**src/rtl/exp_align_serializer.sv**
```systemverilog
// exp_align_serializer
// Captures one group of nine FP16 product lanes plus the group max exponent,
// then streams each lane right-aligned to the max exponent (with guard bits
// and a sticky bit) one per cycle over a valid/ready handshake.

module exp_align_serializer #(
    parameter int EXP_W = 6,
    parameter int SIG_W = 22,
    parameter int GRD_W = 3,
    parameter int ALN_W = SIG_W + GRD_W
) (
    input  logic                 clk,
    input  logic                 rst,
    input  logic                 in_valid,
    output logic                 in_ready,
    input  logic [8:0]           skip,
    input  logic [EXP_W-1:0]     max_exp,
    input  logic [9*EXP_W-1:0]   exp_bus,
    input  logic [9*SIG_W-1:0]   sig_bus,
    output logic                 out_valid,
    input  logic                 out_ready,
    output logic [ALN_W-1:0]     out_sig,
    output logic                 out_sticky,
    output logic [3:0]           out_idx,
    output logic                 out_last,
    output logic                 out_err
);

    localparam int LANES = 9;
    localparam logic [3:0] LAST_IDX = 4'd8;

    typedef enum logic [0:0] {
        IDLE  = 1'b0,
        SHIFT = 1'b1
    } state_t;

    state_t state_q;
    state_t state_d;
    logic [3:0] idx_q;
    logic [3:0] idx_d;

    // Captured group, stored per lane in lane order (lane 0 = first product)
    logic             cap_skip [LANES];
    logic [EXP_W-1:0] cap_exp  [LANES];
    logic [SIG_W-1:0] cap_sig  [LANES];
    logic [EXP_W-1:0] cap_max;

    // Unpacked view of the incoming buses
    logic             in_skip  [LANES];
    logic [EXP_W-1:0] in_exp   [LANES];
    logic [SIG_W-1:0] in_sig   [LANES];

    logic accept;

    // Currently selected lane and its alignment results
    logic             lane_skip;
    logic [EXP_W-1:0] lane_exp;
    logic [SIG_W-1:0] lane_sig;
    logic             lane_err;
    logic [EXP_W-1:0] shamt;
    logic [ALN_W-1:0] ext;
    logic [ALN_W-1:0] lost_mask;
    logic [ALN_W-1:0] aligned;
    logic             aligned_sticky;

    assign accept = in_valid && (state_q == IDLE);

    // Split the packed buses into lanes; the MSB-most slice belongs to lane 0
    always_comb begin
        for (int k = 0; k < LANES; k++) begin
            in_skip[k] = skip[LANES-1-k];
            in_exp[k]  = exp_bus[(LANES-1-k)*EXP_W +: EXP_W];
            in_sig[k]  = sig_bus[(LANES-1-k)*SIG_W +: SIG_W];
        end
    end

    // Group capture registers, loaded only when a group is accepted in IDLE
    always_ff @(posedge clk or posedge rst) begin
        if (rst) begin
            cap_max <= '0;
            for (int k = 0; k < LANES; k++) begin
                cap_skip[k] <= 1'b0;
                cap_exp[k]  <= '0;
                cap_sig[k]  <= '0;
            end
        end else if (accept) begin
            cap_max <= max_exp;
            for (int k = 0; k < LANES; k++) begin
                cap_skip[k] <= in_skip[k];
                cap_exp[k]  <= in_exp[k];
                cap_sig[k]  <= in_sig[k];
            end
        end
    end

    // State and lane index registers
    always_ff @(posedge clk or posedge rst) begin
        if (rst) begin
            state_q <= IDLE;
            idx_q   <= '0;
        end else begin
            state_q <= state_d;
            idx_q   <= idx_d;
        end
    end

    // Next-state logic: accept a group in IDLE, walk lanes 0..8 in SHIFT
    always_comb begin
        state_d = state_q;
        idx_d   = idx_q;
        case (state_q)
            IDLE: begin
                idx_d = '0;
                if (in_valid) begin
                    state_d = SHIFT;
                end
            end
            SHIFT: begin
                if (out_ready) begin
                    if (idx_q == LAST_IDX) begin
                        state_d = IDLE;
                        idx_d   = '0;
                    end else begin
                        idx_d = idx_q + 4'd1;
                    end
                end
            end
            default: begin
                state_d = IDLE;
                idx_d   = '0;
            end
        endcase
    end

    // Select the captured lane addressed by the current index
    always_comb begin
        lane_skip = 1'b0;
        lane_exp  = '0;
        lane_sig  = '0;
        for (int k = 0; k < LANES; k++) begin
            if (idx_q == 4'(k)) begin
                lane_skip = cap_skip[k];
                lane_exp  = cap_exp[k];
                lane_sig  = cap_sig[k];
            end
        end
    end

    // Right-align the selected significand and collect the bits shifted out
    always_comb begin
        lane_err       = (lane_exp > cap_max);
        shamt          = lane_err ? '0 : (cap_max - lane_exp);
        ext            = {lane_sig, {GRD_W{1'b0}}};
        lost_mask      = '0;
        aligned        = '0;
        aligned_sticky = 1'b0;
        if (shamt < EXP_W'(ALN_W)) begin
            lost_mask      = ~({ALN_W{1'b1}} << shamt);
            aligned        = ext >> shamt;
            aligned_sticky = |(ext & lost_mask);
        end else begin
            aligned        = '0;
            aligned_sticky = |lane_sig;
        end
    end

    // Output decode from registered state only; IDLE presents zeros
    always_comb begin
        in_ready   = 1'b0;
        out_valid  = 1'b0;
        out_sig    = '0;
        out_sticky = 1'b0;
        out_err    = 1'b0;
        out_last   = 1'b0;
        out_idx    = idx_q;
        case (state_q)
            IDLE: begin
                in_ready = 1'b1;
            end
            SHIFT: begin
                out_valid = 1'b1;
                out_last  = (idx_q == LAST_IDX);
                if (!lane_skip) begin
                    out_sig    = aligned;
                    out_sticky = aligned_sticky;
                    out_err    = lane_err;
                end
            end
            default: begin
                in_ready = 1'b0;
            end
        endcase
    end

endmodule

```
**config.mk**
```make
export PLATFORM = asap7
export DESIGN_NAME = exp_align_serializer
export DESIGN_NICKNAME = d
export VERILOG_FILES = /design/src/rtl/exp_align_serializer.sv
export SDC_FILE = /design/constraint.sdc
export NUM_CORES = 1
export LEC_CHECK = 0
export BUFFER_PORTS_ARGS = -buffer_cell BUFx2_ASAP7_75t_R
export CAP_MARGIN = 10
export CORE_MARGIN = 1
export CORE_UTILIZATION = 35
export CORNER = TC
export CTS_CLUSTER_DIAMETER = 5
export DETAILED_ROUTE_END_ITERATION = 8
export PLACE_DENSITY = 0.61
export SYNTH_ARGS = -nofsm -noshare
export SYNTH_HDL_FRONTEND = slang
export SYNTH_SLANG_ARGS = --single-unit
```
**constraint.sdc**
```tcl
# times in ps, capacitances in fF
create_clock -name clk -period 938 [get_ports clk]
set_input_delay 187.6 -clock clk [delete_from_list [all_inputs] [get_ports clk]]
set_output_delay 187.6 -clock clk [all_outputs]
set_load 2 [all_outputs]
```
==> flow_summary.yaml, run 1 <==
cts:
  postCtsHoldBufs: 0
  clk_latency_ps: 101
  cts_sinks: 272
  h-tree-depth: 2
  cts_buffers: 48
  clockRootBuffer: "BUFx8"
  clockBufferDepth: 3
  cts_tree: "built"
  clk_pin_slew_ps: 13
synthesis:
  synthCells: 1548
  synth-warning-count: 1
  ys_types: 44
  synthSimpleGateAreaFrac: 0.214
  syn_area_um2: 228
  synth_compound_area_frac: 0.280
  synth.avg_cell_area_um2: 0.147
  synth.yosys.seq_area_share: 0.452
  synth_comb_area_leader: "compound AO/OA/AOI/OAI gates"
  synthAdderAreaFrac: 0.00326
  synth-xor-area-share: 0.00211
  synth_seq_cells: 272
route:
  ant_nets: 0
  drtIter0Drc: 534
  routed-via-count: 18200
  wl_per_cell_um: 2.94
  vias_per_cell: 7.69
  route.detailed.drc: 0
  wl_mm: 6.97
  dr.pass1.iters: 6
sta:
  max_clock_freq_mhz: 1090
  period_share: 0.978
  setup_viol_count_final: 0
  maxSlewHeadroom: -0.0343
  finalHoldViolCount: 0
  whs_ps: 69.6
  worstMarginPinSlew_ps: 331
  layout_min_cycle_time_ps: 918
  fin_tns_setup_ps: 0
  final_max_slew_viol_count: 35
  rsz0062_at_grt: "false"
  finClkSkew_ps: 10.9
floorplanning:
  die_x_um: 27.5
  pin_count: 305
  die_y_um: 27.5
  coreArea_um2: 647
  die-area_um2: 758
  start_util: 0.353
  fp-row-count: 94
job:
  drv_cap: 0
setup_path:
  path_cells: "BUFx3 -> OR2x6 -> OR3x2 -> OA22x2 -> AND4x1 -> OAI21x1 -> FAx1 -> AO32x1 -> AO22x2 -> AO21x2 -> BUFx6f -> OA211x2 -> AO32x1 -> AO222x2 -> AO31x2 -> AO32x1 -> BUFx2"
  cp-end-kind: "output port"
  cpPeakStageDelay_ps: 60
  critPathLaunch: "out_idx[2]$_DFFE_PP0P_"
  cp_slowest_cell: "DFFASRHQNx1"
  crit_fanout: 30
  worst_setup_path_start_kind: "register"
  cp_common_cell: "AO32x1"
  path_class: "reg2out"
  cp_data_required_time_ps: 750
  path_buf_inv: 3
  r2r-start: "state_q$_DFF_PP0_"
  path_delay_family: "compound AO/OA/AOI/OAI gates"
  critPathArrivalTime_ps: 730
final_layout:
  design_area_um2: 287
  layout-drive-gt1-share: 0.431
  utilization: 0.443
  area_growth_pct: 25.6
  antennaDiodeCount: 0
  fillers: 3143
  final_net_count: 2365
place:
  dpl.hpwl_mm: 5.10
  gp_congestion: 0.598
  port_buffers: 304
  place_area_um2: 263
global_routing:
  grt_pass1_vias: 16200
  grt_max_degree: 144
  grt_pass1_wl_mm: 9.97
  grt_usage: 0.107
  grt-ovfl-total: 0
status:
  violations: "max-slew violations"
  run_status: "finished with violations"
min_path:
  hold_path_class: "reg2reg"
  min_from: "cap_sig[57]$_DFFE_PP0P_"
-- stage by stage --
stage	cells	setup slack (ps)
finish	2367	20.4
detailed placement	2266	52.8
CTS	2360	0.249
floorplan	1819	63.4
global placement	2266	63.3
global route	2367	1.30
-- flip-flops by register name, indices dropped and copies added, names as in the netlist --
register	cells
cap_exp	54
cap_max	6
cap_skip	9
cap_sig	198
out_idx	4
state_q	1
-- timing repair --
item,in CTS,in global routing
gates cloned,0,1
endpoints found under the setup margin,26,20
setup buffers,4,6
hold endpoints to repair,0,0
gates resized for setup,14,16
pin swaps,1,6
-- worst paths after layout --
kind | end | slack, ps | cells after the start
min reg2reg | cap_sig[57]$_DFFE_PP0P_ | 70 | 2
min in group asynchronous | cap_sig[143]$_DFFE_PP0P_ | 108 | 2
min | cap_sig[57]$_DFFE_PP0P_ | 70 | 2
max reg2reg | cap_exp[45]$_DFFE_PP0P_ | 452 | 4
max in group asynchronous | cap_exp[53]$_DFFE_PP0P_ | 612 | 3
max | out_sig[3] | 20 | 17
-- worst register-to-register path: cells and delay by family (launching register included) --
kind	cells	stage delay (ps)
buffers and inverters	2	254
DFF	1	86
and+or+nand+nor	1	71
AOI/OAI and AO/OA	1	48
-- Yosys cell counts (all sizes together) --
| cell | count | area share |
|---|---|---|
| AO211 | 2 | 0.0020 |
| XOR2 | 1 | 0.00070 |
| OR4 | 23 | 0.010 |
| OR2 | 18 | 0.0069 |
| OAI22 | 23 | 0.015 |
| TIEHI | 1 | 0.00019 |
| AO222 | 3 | 0.0023 |
| AO32 | 21 | 0.011 |
| FA | 3 | 0.0027 |
| AND3 | 25 | 0.0096 |
| AO22 | 8 | 0.0047 |
| OA31 | 5 | 0.0048 |
| AOI21 | 10 | 0.0051 |
| AND2 | 49 | 0.019 |
| OAI21 | 22 | 0.011 |
| AOI22 | 6 | 0.0038 |
| INV | 35 | 0.0068 |
| OA211 | 27 | 0.014 |
| AOI211 | 2 | 0.0015 |
| AO33 | 1 | 0.00064 |
| OA222 | 2 | 0.0015 |
| OA21 | 303 | 0.14 |
| MAJ | 1 | 0.00058 |
| NAND3 | 7 | 0.0049 |
| AOI221 | 4 | 0.0036 |
| BUF | 127 | 0.042 |
| XNOR2 | 2 | 0.0014 |
| AO21 | 68 | 0.026 |
| OR5 | 8 | 0.0041 |
| AO221 | 9 | 0.0058 |
| NOR2 | 13 | 0.0050 |
| AO31 | 1 | 0.0010 |
| OA33 | 3 | 0.0019 |
| OA22 | 45 | 0.029 |
| AND4 | 26 | 0.012 |
| DFFASRHQN | 272 | 0.45 |
| OR3 | 70 | 0.027 |
| NAND2 | 301 | 0.12 |
| AND5 | 1 | 0.00051 |
-- per-layer routing --
| layer | global-route usage | wire length, um | vias to the layer above |
|---|---|---|---|
| M6 | 0 | 0 | 0 |
| M3 | 0.204 | 3240 | 1427 |
| M5 | 0.0317 | 320 | 0 |
| M2 | 0.254 | 2610 | 10200 |
| M7 | 0 | 0 | - |
| M4 | 0.0367 | 803 | 266 |
| M1 | - | - | 6338 |
-- kinds of logic (layout without fill, tap and decap cells) --
logic type      after synthesis  count (layout)
compound gates              565             566
flops                       272             272
other cells                   1             272
simple gates                541             541
buf+inv                     162             473
xor+xnor                      3               3
fa+ha+maj                     4               4
-- cell type report --
| class | instances | area, um2 | area share |
|---|---|---|---|
| multi-input cells | 1114 | 114 | 0.399 |
| flip-flops and latches | 272 | 103 | 0.360 |
| repair buffers | 348 | 27.0 | 0.0941 |
| clock buffers | 52 | 15.5 | 0.0539 |
| tie cells | 272 | 11.9 | 0.0415 |
| well taps | 236 | 6.88 | 0.0240 |
| clock inverters | 38 | 6.15 | 0.0215 |
| inverters | 35 | 1.75 | 0.00610 |
-- layout by cell type (no fill, tap or decap), types with 6 or more instances in the layout --
cell	netlist	final
AND2x2	49	48
AND3x1	25	24
AND4x1	26	26
AO21x1	67	67
AO221x1	9	9
AO22x1	7	7
AO32x1	21	21
AOI21x1	10	10
AOI22x1	6	6
BUFx10	0	7
BUFx16f	0	43
BUFx2	107	304
BUFx3	18	31
BUFx6f	2	8
BUFx8	0	6
DFFASRHQNx1	272	272
INVx1	34	29
INVx3	0	10
INVx4	0	7
INVx5	0	7
NAND2x1	301	295
NAND2x2	0	6
NAND3x1	7	7
NOR2x1	13	13
OA211x2	27	28
OA21x2	303	303
OA22x2	45	45
OAI21x1	22	22
OAI22x1	23	23
OR2x2	18	17
OR3x1	70	69
OR4x1	23	23
OR5x1	8	8
TIEHIx1	1	272
Power of run 1 is not shown: default switching activity piles up to over one toggle a cycle in this logic, so the estimate is an artifact.
==> run 2: changes to the inputs <==
--- a/config.mk
+++ b/config.mk
@@ -7,7 +7,7 @@
 export LEC_CHECK = 0
 export BUFFER_PORTS_ARGS = -buffer_cell BUFx2_ASAP7_75t_R
 export CAP_MARGIN = 10
-export CORE_MARGIN = 1
+export CORE_MARGIN = 3
 export CORE_UTILIZATION = 35
 export CORNER = TC
 export CTS_CLUSTER_DIAMETER = 5
==> run 2 against run 1 <==
The run still ends with max-slew violations unresolved. Core utilization grew 0.39 points. Clock-buffer cell count grew 2. Sequential share of layout area grew 0.073 points. Non-clock buffer count grew 11. Critical path type unchanged.
==> flow_summary.yaml, run 2 (synthesized netlist as in run 1, its figures left out) <==
route:
  drt-m2-wl_mm: 2.60
  route.detailed.drc: 0
  vias_per_cell: 7.70
  wl_mm: 7.59
  dr.pass1.iters: 4
  wl_per_cell_um: 3.20
  routed-via-count: 18300
  ant_nets: 0
  dr_wl_m3_mm: 3.17
  wl_m4_mm: 1.12
  drtIter0Drc: 565
setup_path:
  crit_fanout: 24
  critPathArrivalTime_ps: 737
  path_cells: "BUFx3 -> NAND2x2 -> OR3x1 -> OA22x2 -> AND4x1 -> OAI21x1 -> FAx1 -> BUFx3 -> OR2x2 -> AO22x2 -> AOI21x1 -> AO21x1 -> AND2x2 -> AO32x1 -> AO221x1 -> OA211x2 -> BUFx2"
  cpPeakStageDelay_ps: 76
  path_delay_family: "compound AO/OA/AOI/OAI gates"
  cp_data_required_time_ps: 750
  path_class: "reg2out"
  cp_slowest_cell: "DFFASRHQNx1"
  path_buf_inv: 3
  worst_setup_path_start_kind: "register"
  cp_common_cell: "BUFx3"
  cp-end-kind: "output port"
floorplanning:
  die_y_um: 31.5
  pin_count: 305
  fp-row-count: 93
  die-area_um2: 994
  start_util: 0.357
  die_x_um: 31.5
  coreArea_um2: 640
final_layout:
  layout-drive-gt1-share: 0.431
  area_growth_pct: 25.4
  regArea_um2: 103
  final_cell_mix: "309 x BUFx2, 303 x OA21x2, 295 x NAND2x1"
  fillers: 3158
  antennaDiodeCount: 0
  layout_commonest_cell: "BUFx2"
  final_net_count: 2374
  multi_input_area_um2: 114
  largest_reg_flops: 198
  top_regs: "cap_sig x198, cap_exp x54, cap_skip x9"
  largest_register: "cap_sig"
sta:
  maxSlewHeadroom: -0.0476
  finalHoldViolCount: 0
  worstMarginPinSlew_ps: 335
  layout_min_cycle_time_ps: 925
  max_clock_freq_mhz: 1080
  rsz0062_at_grt: "true"
  period_share: 0.986
  finClkSkew_ps: 14.7
  setup_viol_count_final: 0
  final_max_slew_viol_count: 31
  whs_ps: 70.1
job:
  drv_cap: 0
place:
  port_buffers: 304
  dpl.hpwl_mm: 5.76
  gp_congestion: 0.606
cts:
  cts_buffers: 45
  clk_latency_ps: 102
  clockBufferDepth: 3
  cts_sinks: 272
  clk_pin_slew_ps: 12
  clockRootBuffer: "BUFx8"
  cts_tree: "built"
  postCtsHoldBufs: 0
  h-tree-depth: 2
global_routing:
  grt_usage: 0.0878
  grt_pass1_vias: 16100
  grt-ovfl-total: 0
  grt_max_degree: 135
  grt_pass1_wl_mm: 10.7
min_path:
  hold_path_class: "reg2reg"
status:
  violations: "max-slew violations"
  run_status: "finished with violations"
-- run 2: worst paths after layout --
| check | from | end | slack (ps) | cells past startpoint |
|---|---|---|---|---|
| max | out_idx[2]$_DFFE_PP0P_ | out_sig[0] | 13 | 17 |
| min in group asynchronous | rst | cap_sig[143]$_DFFE_PP0P_ | 103 | 2 |
| max in group asynchronous | rst | cap_sig[31]$_DFFE_PP0P_ | 621 | 3 |
| min | cap_sig[52]$_DFFE_PP0P_ | cap_sig[52]$_DFFE_PP0P_ | 70 | 2 |
| max reg2reg | state_q$_DFF_PP0_ | cap_sig[179]$_DFFE_PP0P_ | 469 | 3 |
| min reg2reg | cap_sig[52]$_DFFE_PP0P_ | cap_sig[52]$_DFFE_PP0P_ | 70 | 2 |
-- run 2: layout make-up --
| class | instances | share of cell area |
|---|---|---|
| Clock buffer | 54 | 0.0519 |
| Clock inverter | 30 | 0.0180 |
| Inverter | 35 | 0.00611 |
| Multi-Input combinational cell | 1115 | 0.400 |
| Sequential cell | 272 | 0.360 |
| Tap cell | 233 | 0.0237 |
| Tie cell | 272 | 0.0416 |
| Timing Repair Buffer | 359 | 0.0985 |
-- run 2: stage by stage --
step	std cells	worst slack [ps]	cell area [um2]	util	TNS [ps]
3_5_place_dp	2263	33.4	263	0.411	0
6_report	2370	13.3	286	0.447	0
2_1_floorplan	1819	63.4	240	-	0
5_1_grt	2370	-6.10	286	0.447	-12.8
4_1_cts	2367	2.29	285	0.446	0
3_3_place_gp	2263	45.0	263	0.411	0
-- run 2: what timing repair did --
action,in CTS,in global routing
gates cloned,2,0
gates resized for setup,13,10
pin swaps,3,2
endpoints found under the setup margin,26,21
setup buffers,18,2
-- run 2: worst min-delay path: stages, from the launching register on --
cell and delay, ps:
DFFASRHQNx1 57, NAND2x1 11, OA21x2 16
-- run 2: routing by layer --
metal / global-route usage / vias up
M1: - / 6353
M2: 0.188 / 10100
M3: 0.151 / 1476
M4: 0.0480 / 306
M5: 0.0500 / 11
M6: 0 / 2
M7: 0 / -
Power of run 2 is left out for the same reason.
==> run 3: changes to the inputs <==
--- a/config.mk
+++ b/config.mk
@@ -5,6 +5,7 @@
 export SDC_FILE = /design/constraint.sdc
 export NUM_CORES = 1
 export LEC_CHECK = 0
+export ABC_AREA = 1
 export BUFFER_PORTS_ARGS = -buffer_cell BUFx2_ASAP7_75t_R
 export CAP_MARGIN = 10
 export CORE_MARGIN = 3
@@ -12,7 +13,8 @@
 export CORNER = TC
 export CTS_CLUSTER_DIAMETER = 5
 export DETAILED_ROUTE_END_ITERATION = 8
-export PLACE_DENSITY = 0.61
+export GPL_ROUTABILITY_DRIVEN = 0
+export PLACE_DENSITY = 0.6
 export SYNTH_ARGS = -nofsm -noshare
 export SYNTH_HDL_FRONTEND = slang
 export SYNTH_SLANG_ARGS = --single-unit
==> run 3 against run 2 <==
The run now ends clean. Worst hold slack improved by 6.1 ps. Non-clock buffer count decreased by 3. Sequential share of layout area decreased by 1.2 points. Register-to-register slack improved by 47 ps.
==> flow_summary.yaml, run 3 <==
final_layout:
  final_net_count: 2531
  largest_reg_flops: 198
  layout_commonest_cell: "NOR2x1"
  antennaDiodeCount: 0
  layout-drive-gt1-share: 0.256
  final_cells: 2531
  top_regs: "cap_sig x198, cap_exp x54, cap_skip x9"
  area_growth_pct: 23.3
  fillers: 3387
  largest_register: "cap_sig"
  final_cell_mix: "366 x NOR2x1, 309 x BUFx2, 277 x AO21x1"
  utilization: 0.437
route:
  wl_mm: 7.71
  drtIter0Drc: 587
  route.detailed.drc: 0
  vias_per_cell: 7.25
  wl_per_cell_um: 3.05
  ant_nets: 0
  dr.pass1.iters: 6
  routed-via-count: 18300
synthesis:
  synth_seq_cells: 272
  synth-xor-area-share: 0.00134
  synth-warning-count: 1
  synth_compound_area_frac: 0.230
  yosys.cell_count.top_type: "NOR2x1"
  synthAdderAreaFrac: 0.00255
  ys_types: 45
  synthCells: 1697
  syn_area_um2: 240
  synth.avg_cell_area_um2: 0.141
  ys_top_cells_by_area: "DFFASRHQNx1 43%, NOR2x1 13%, AO21x1 10%"
  synth-main-ff-cell: "DFFASRHQNx1"
  synth_top_area_share: 0.430
  netlist_top_cells_count: "368 x NOR2x1, 277 x AO21x1, 272 x DFFASRHQNx1"
  synth_comb_area_leader: "simple AND/OR/NAND/NOR gates"
  yosysTopAreaCell: "DFFASRHQNx1"
  synthSimpleGateAreaFrac: 0.278
  synth.yosys.seq_area_share: 0.430
  async_flop_share: 1.00
global_routing:
  grt_pass1_vias: 16500
  grt_usage: 0.0860
  grt_max_degree: 197
  grt-ovfl-total: 0
  grt_pass1_wl_mm: 10.8
min_path:
  hold_path_class: "reg2reg"
job:
  drv_cap: 0
sta:
  worstMarginPinSlew_ps: 317
  period_share: 0.978
  maxSlewHeadroom: 0.0108
  layout_min_cycle_time_ps: 917
  max_clock_freq_mhz: 1090
  setup_viol_count_final: 0
  finalHoldViolCount: 0
  final_max_slew_viol_count: 0
  finClkSkew_ps: 5.68
  worst_slack_ps: 20.8
  whs_ps: 76.3
cts:
  postCtsHoldBufs: 0
  clockBufferDepth: 3
  cts_sinks: 272
  clk_pin_slew_ps: 11
  h-tree-depth: 2
  cts_buffers: 43
  cts_tree: "built"
  clockRootBuffer: "BUFx8"
  clk_latency_ps: 91
setup_path:
  path_class: "reg2out"
  worst_setup_path_start_kind: "register"
  critPathArrivalTime_ps: 730
  crit_fanout: 19
  cp-end-kind: "output port"
  cp_data_required_time_ps: 750
place:
  dpl.hpwl_mm: 5.93
  dp_cells: 2426
  port_buffers: 304
  pre_cts_slack_ps: -13.9
floorplanning:
  coreArea_um2: 677
  pin_count: 305
  die_x_um: 32.2
  fp-row-count: 96
  die-area_um2: 1040
  start_util: 0.354
  die_y_um: 32.2
status:
  run_status: "completed"
==> run 3: kinds of logic after synthesis <==
| kind of cell | count (synthesis) |
|---|---|
| xor+xnor | 2 |
| buf+inv | 204 |
| other cells | 1 |
| fa+ha+maj | 3 |
| simple gates | 678 |
| flops | 272 |
| compound gates | 537 |
==> run 3: path summary, 6_finish.rpt <==
path,from,end,depth (start not counted),slack [ps]
worst max-delay path,out_idx[0]$_DFFE_PP0P_,out_sig[6],21,21
worst min-delay path,cap_sig[58]$_DFFE_PP0P_,cap_sig[58]$_DFFE_PP0P_,2,76
worst max register to register,state_q$_DFF_PP0_,cap_sig[175]$_DFFE_PP0P_,4,517
worst min register to register,cap_sig[58]$_DFFE_PP0P_,cap_sig[58]$_DFFE_PP0P_,2,76
max in group asynchronous,rst,cap_exp[27]$_DFFE_PP0P_,3,621
min in group asynchronous,rst,cap_sig[175]$_DFFE_PP0P_,2,105
==> run 3: metal layers <==
metal	GRT usage	part of all wire	wire (um)
M7	0	0	0
M6	0	0	0
M5	0.0497	0.096	739
M4	0.0407	0.13	995
M3	0.154	0.43	3330
M2	0.182	0.34	2650
==> run 3: repair_timing <==
item / CTS / global route
endpoints found under the setup margin: 26 / 19
hold endpoints to repair: 0 / 0
gates cloned: 0 / 2
pin swaps: 2 / 6
resized for setup: 4 / 15
setup buffers: 14 / 11
==> run 3: layout make-up <==
class                      instances  area, um2  share of cell area
clock buffer                      54       14.6              0.0494
inverter                          91       4.42              0.0149
tap                              241       7.03              0.0237
sequential                       272        103               0.348
timing repair buffer             356       27.7              0.0936
multi-input combinational       1221        123               0.416
clock inverter                    24       4.08              0.0138
tie                              272       11.9              0.0402
==> run 3: metrics by stage <==
step,instance area [um2],TNS [ps]
final,296,0
after global routing,296,-0.698
after CTS,294,0
after detailed placement,274,-119
after global placement,274,-1.37
after floorplan,252,0
==> run 3: critical path, stage by stage (launching register included) <==
cell and delay [ps]:
DFFASRHQNx1 58, BUFx6f 27, BUFx3 24, AND2x4 32, NAND2x2 19, NOR2x1 12, AO221x1 34, OR5x1 52
FAx1 30, BUFx3 29, FAx1 48, BUFx3 35, INVx2 19, NAND2x1 25, BUFx6f 33, NAND2x2 29
INVx1 29, OAI21x1 17, NAND2x1 16, OAI21x1 12, AOI21x1 14, BUFx2 23
Power of run 3 is left out for the same reason.
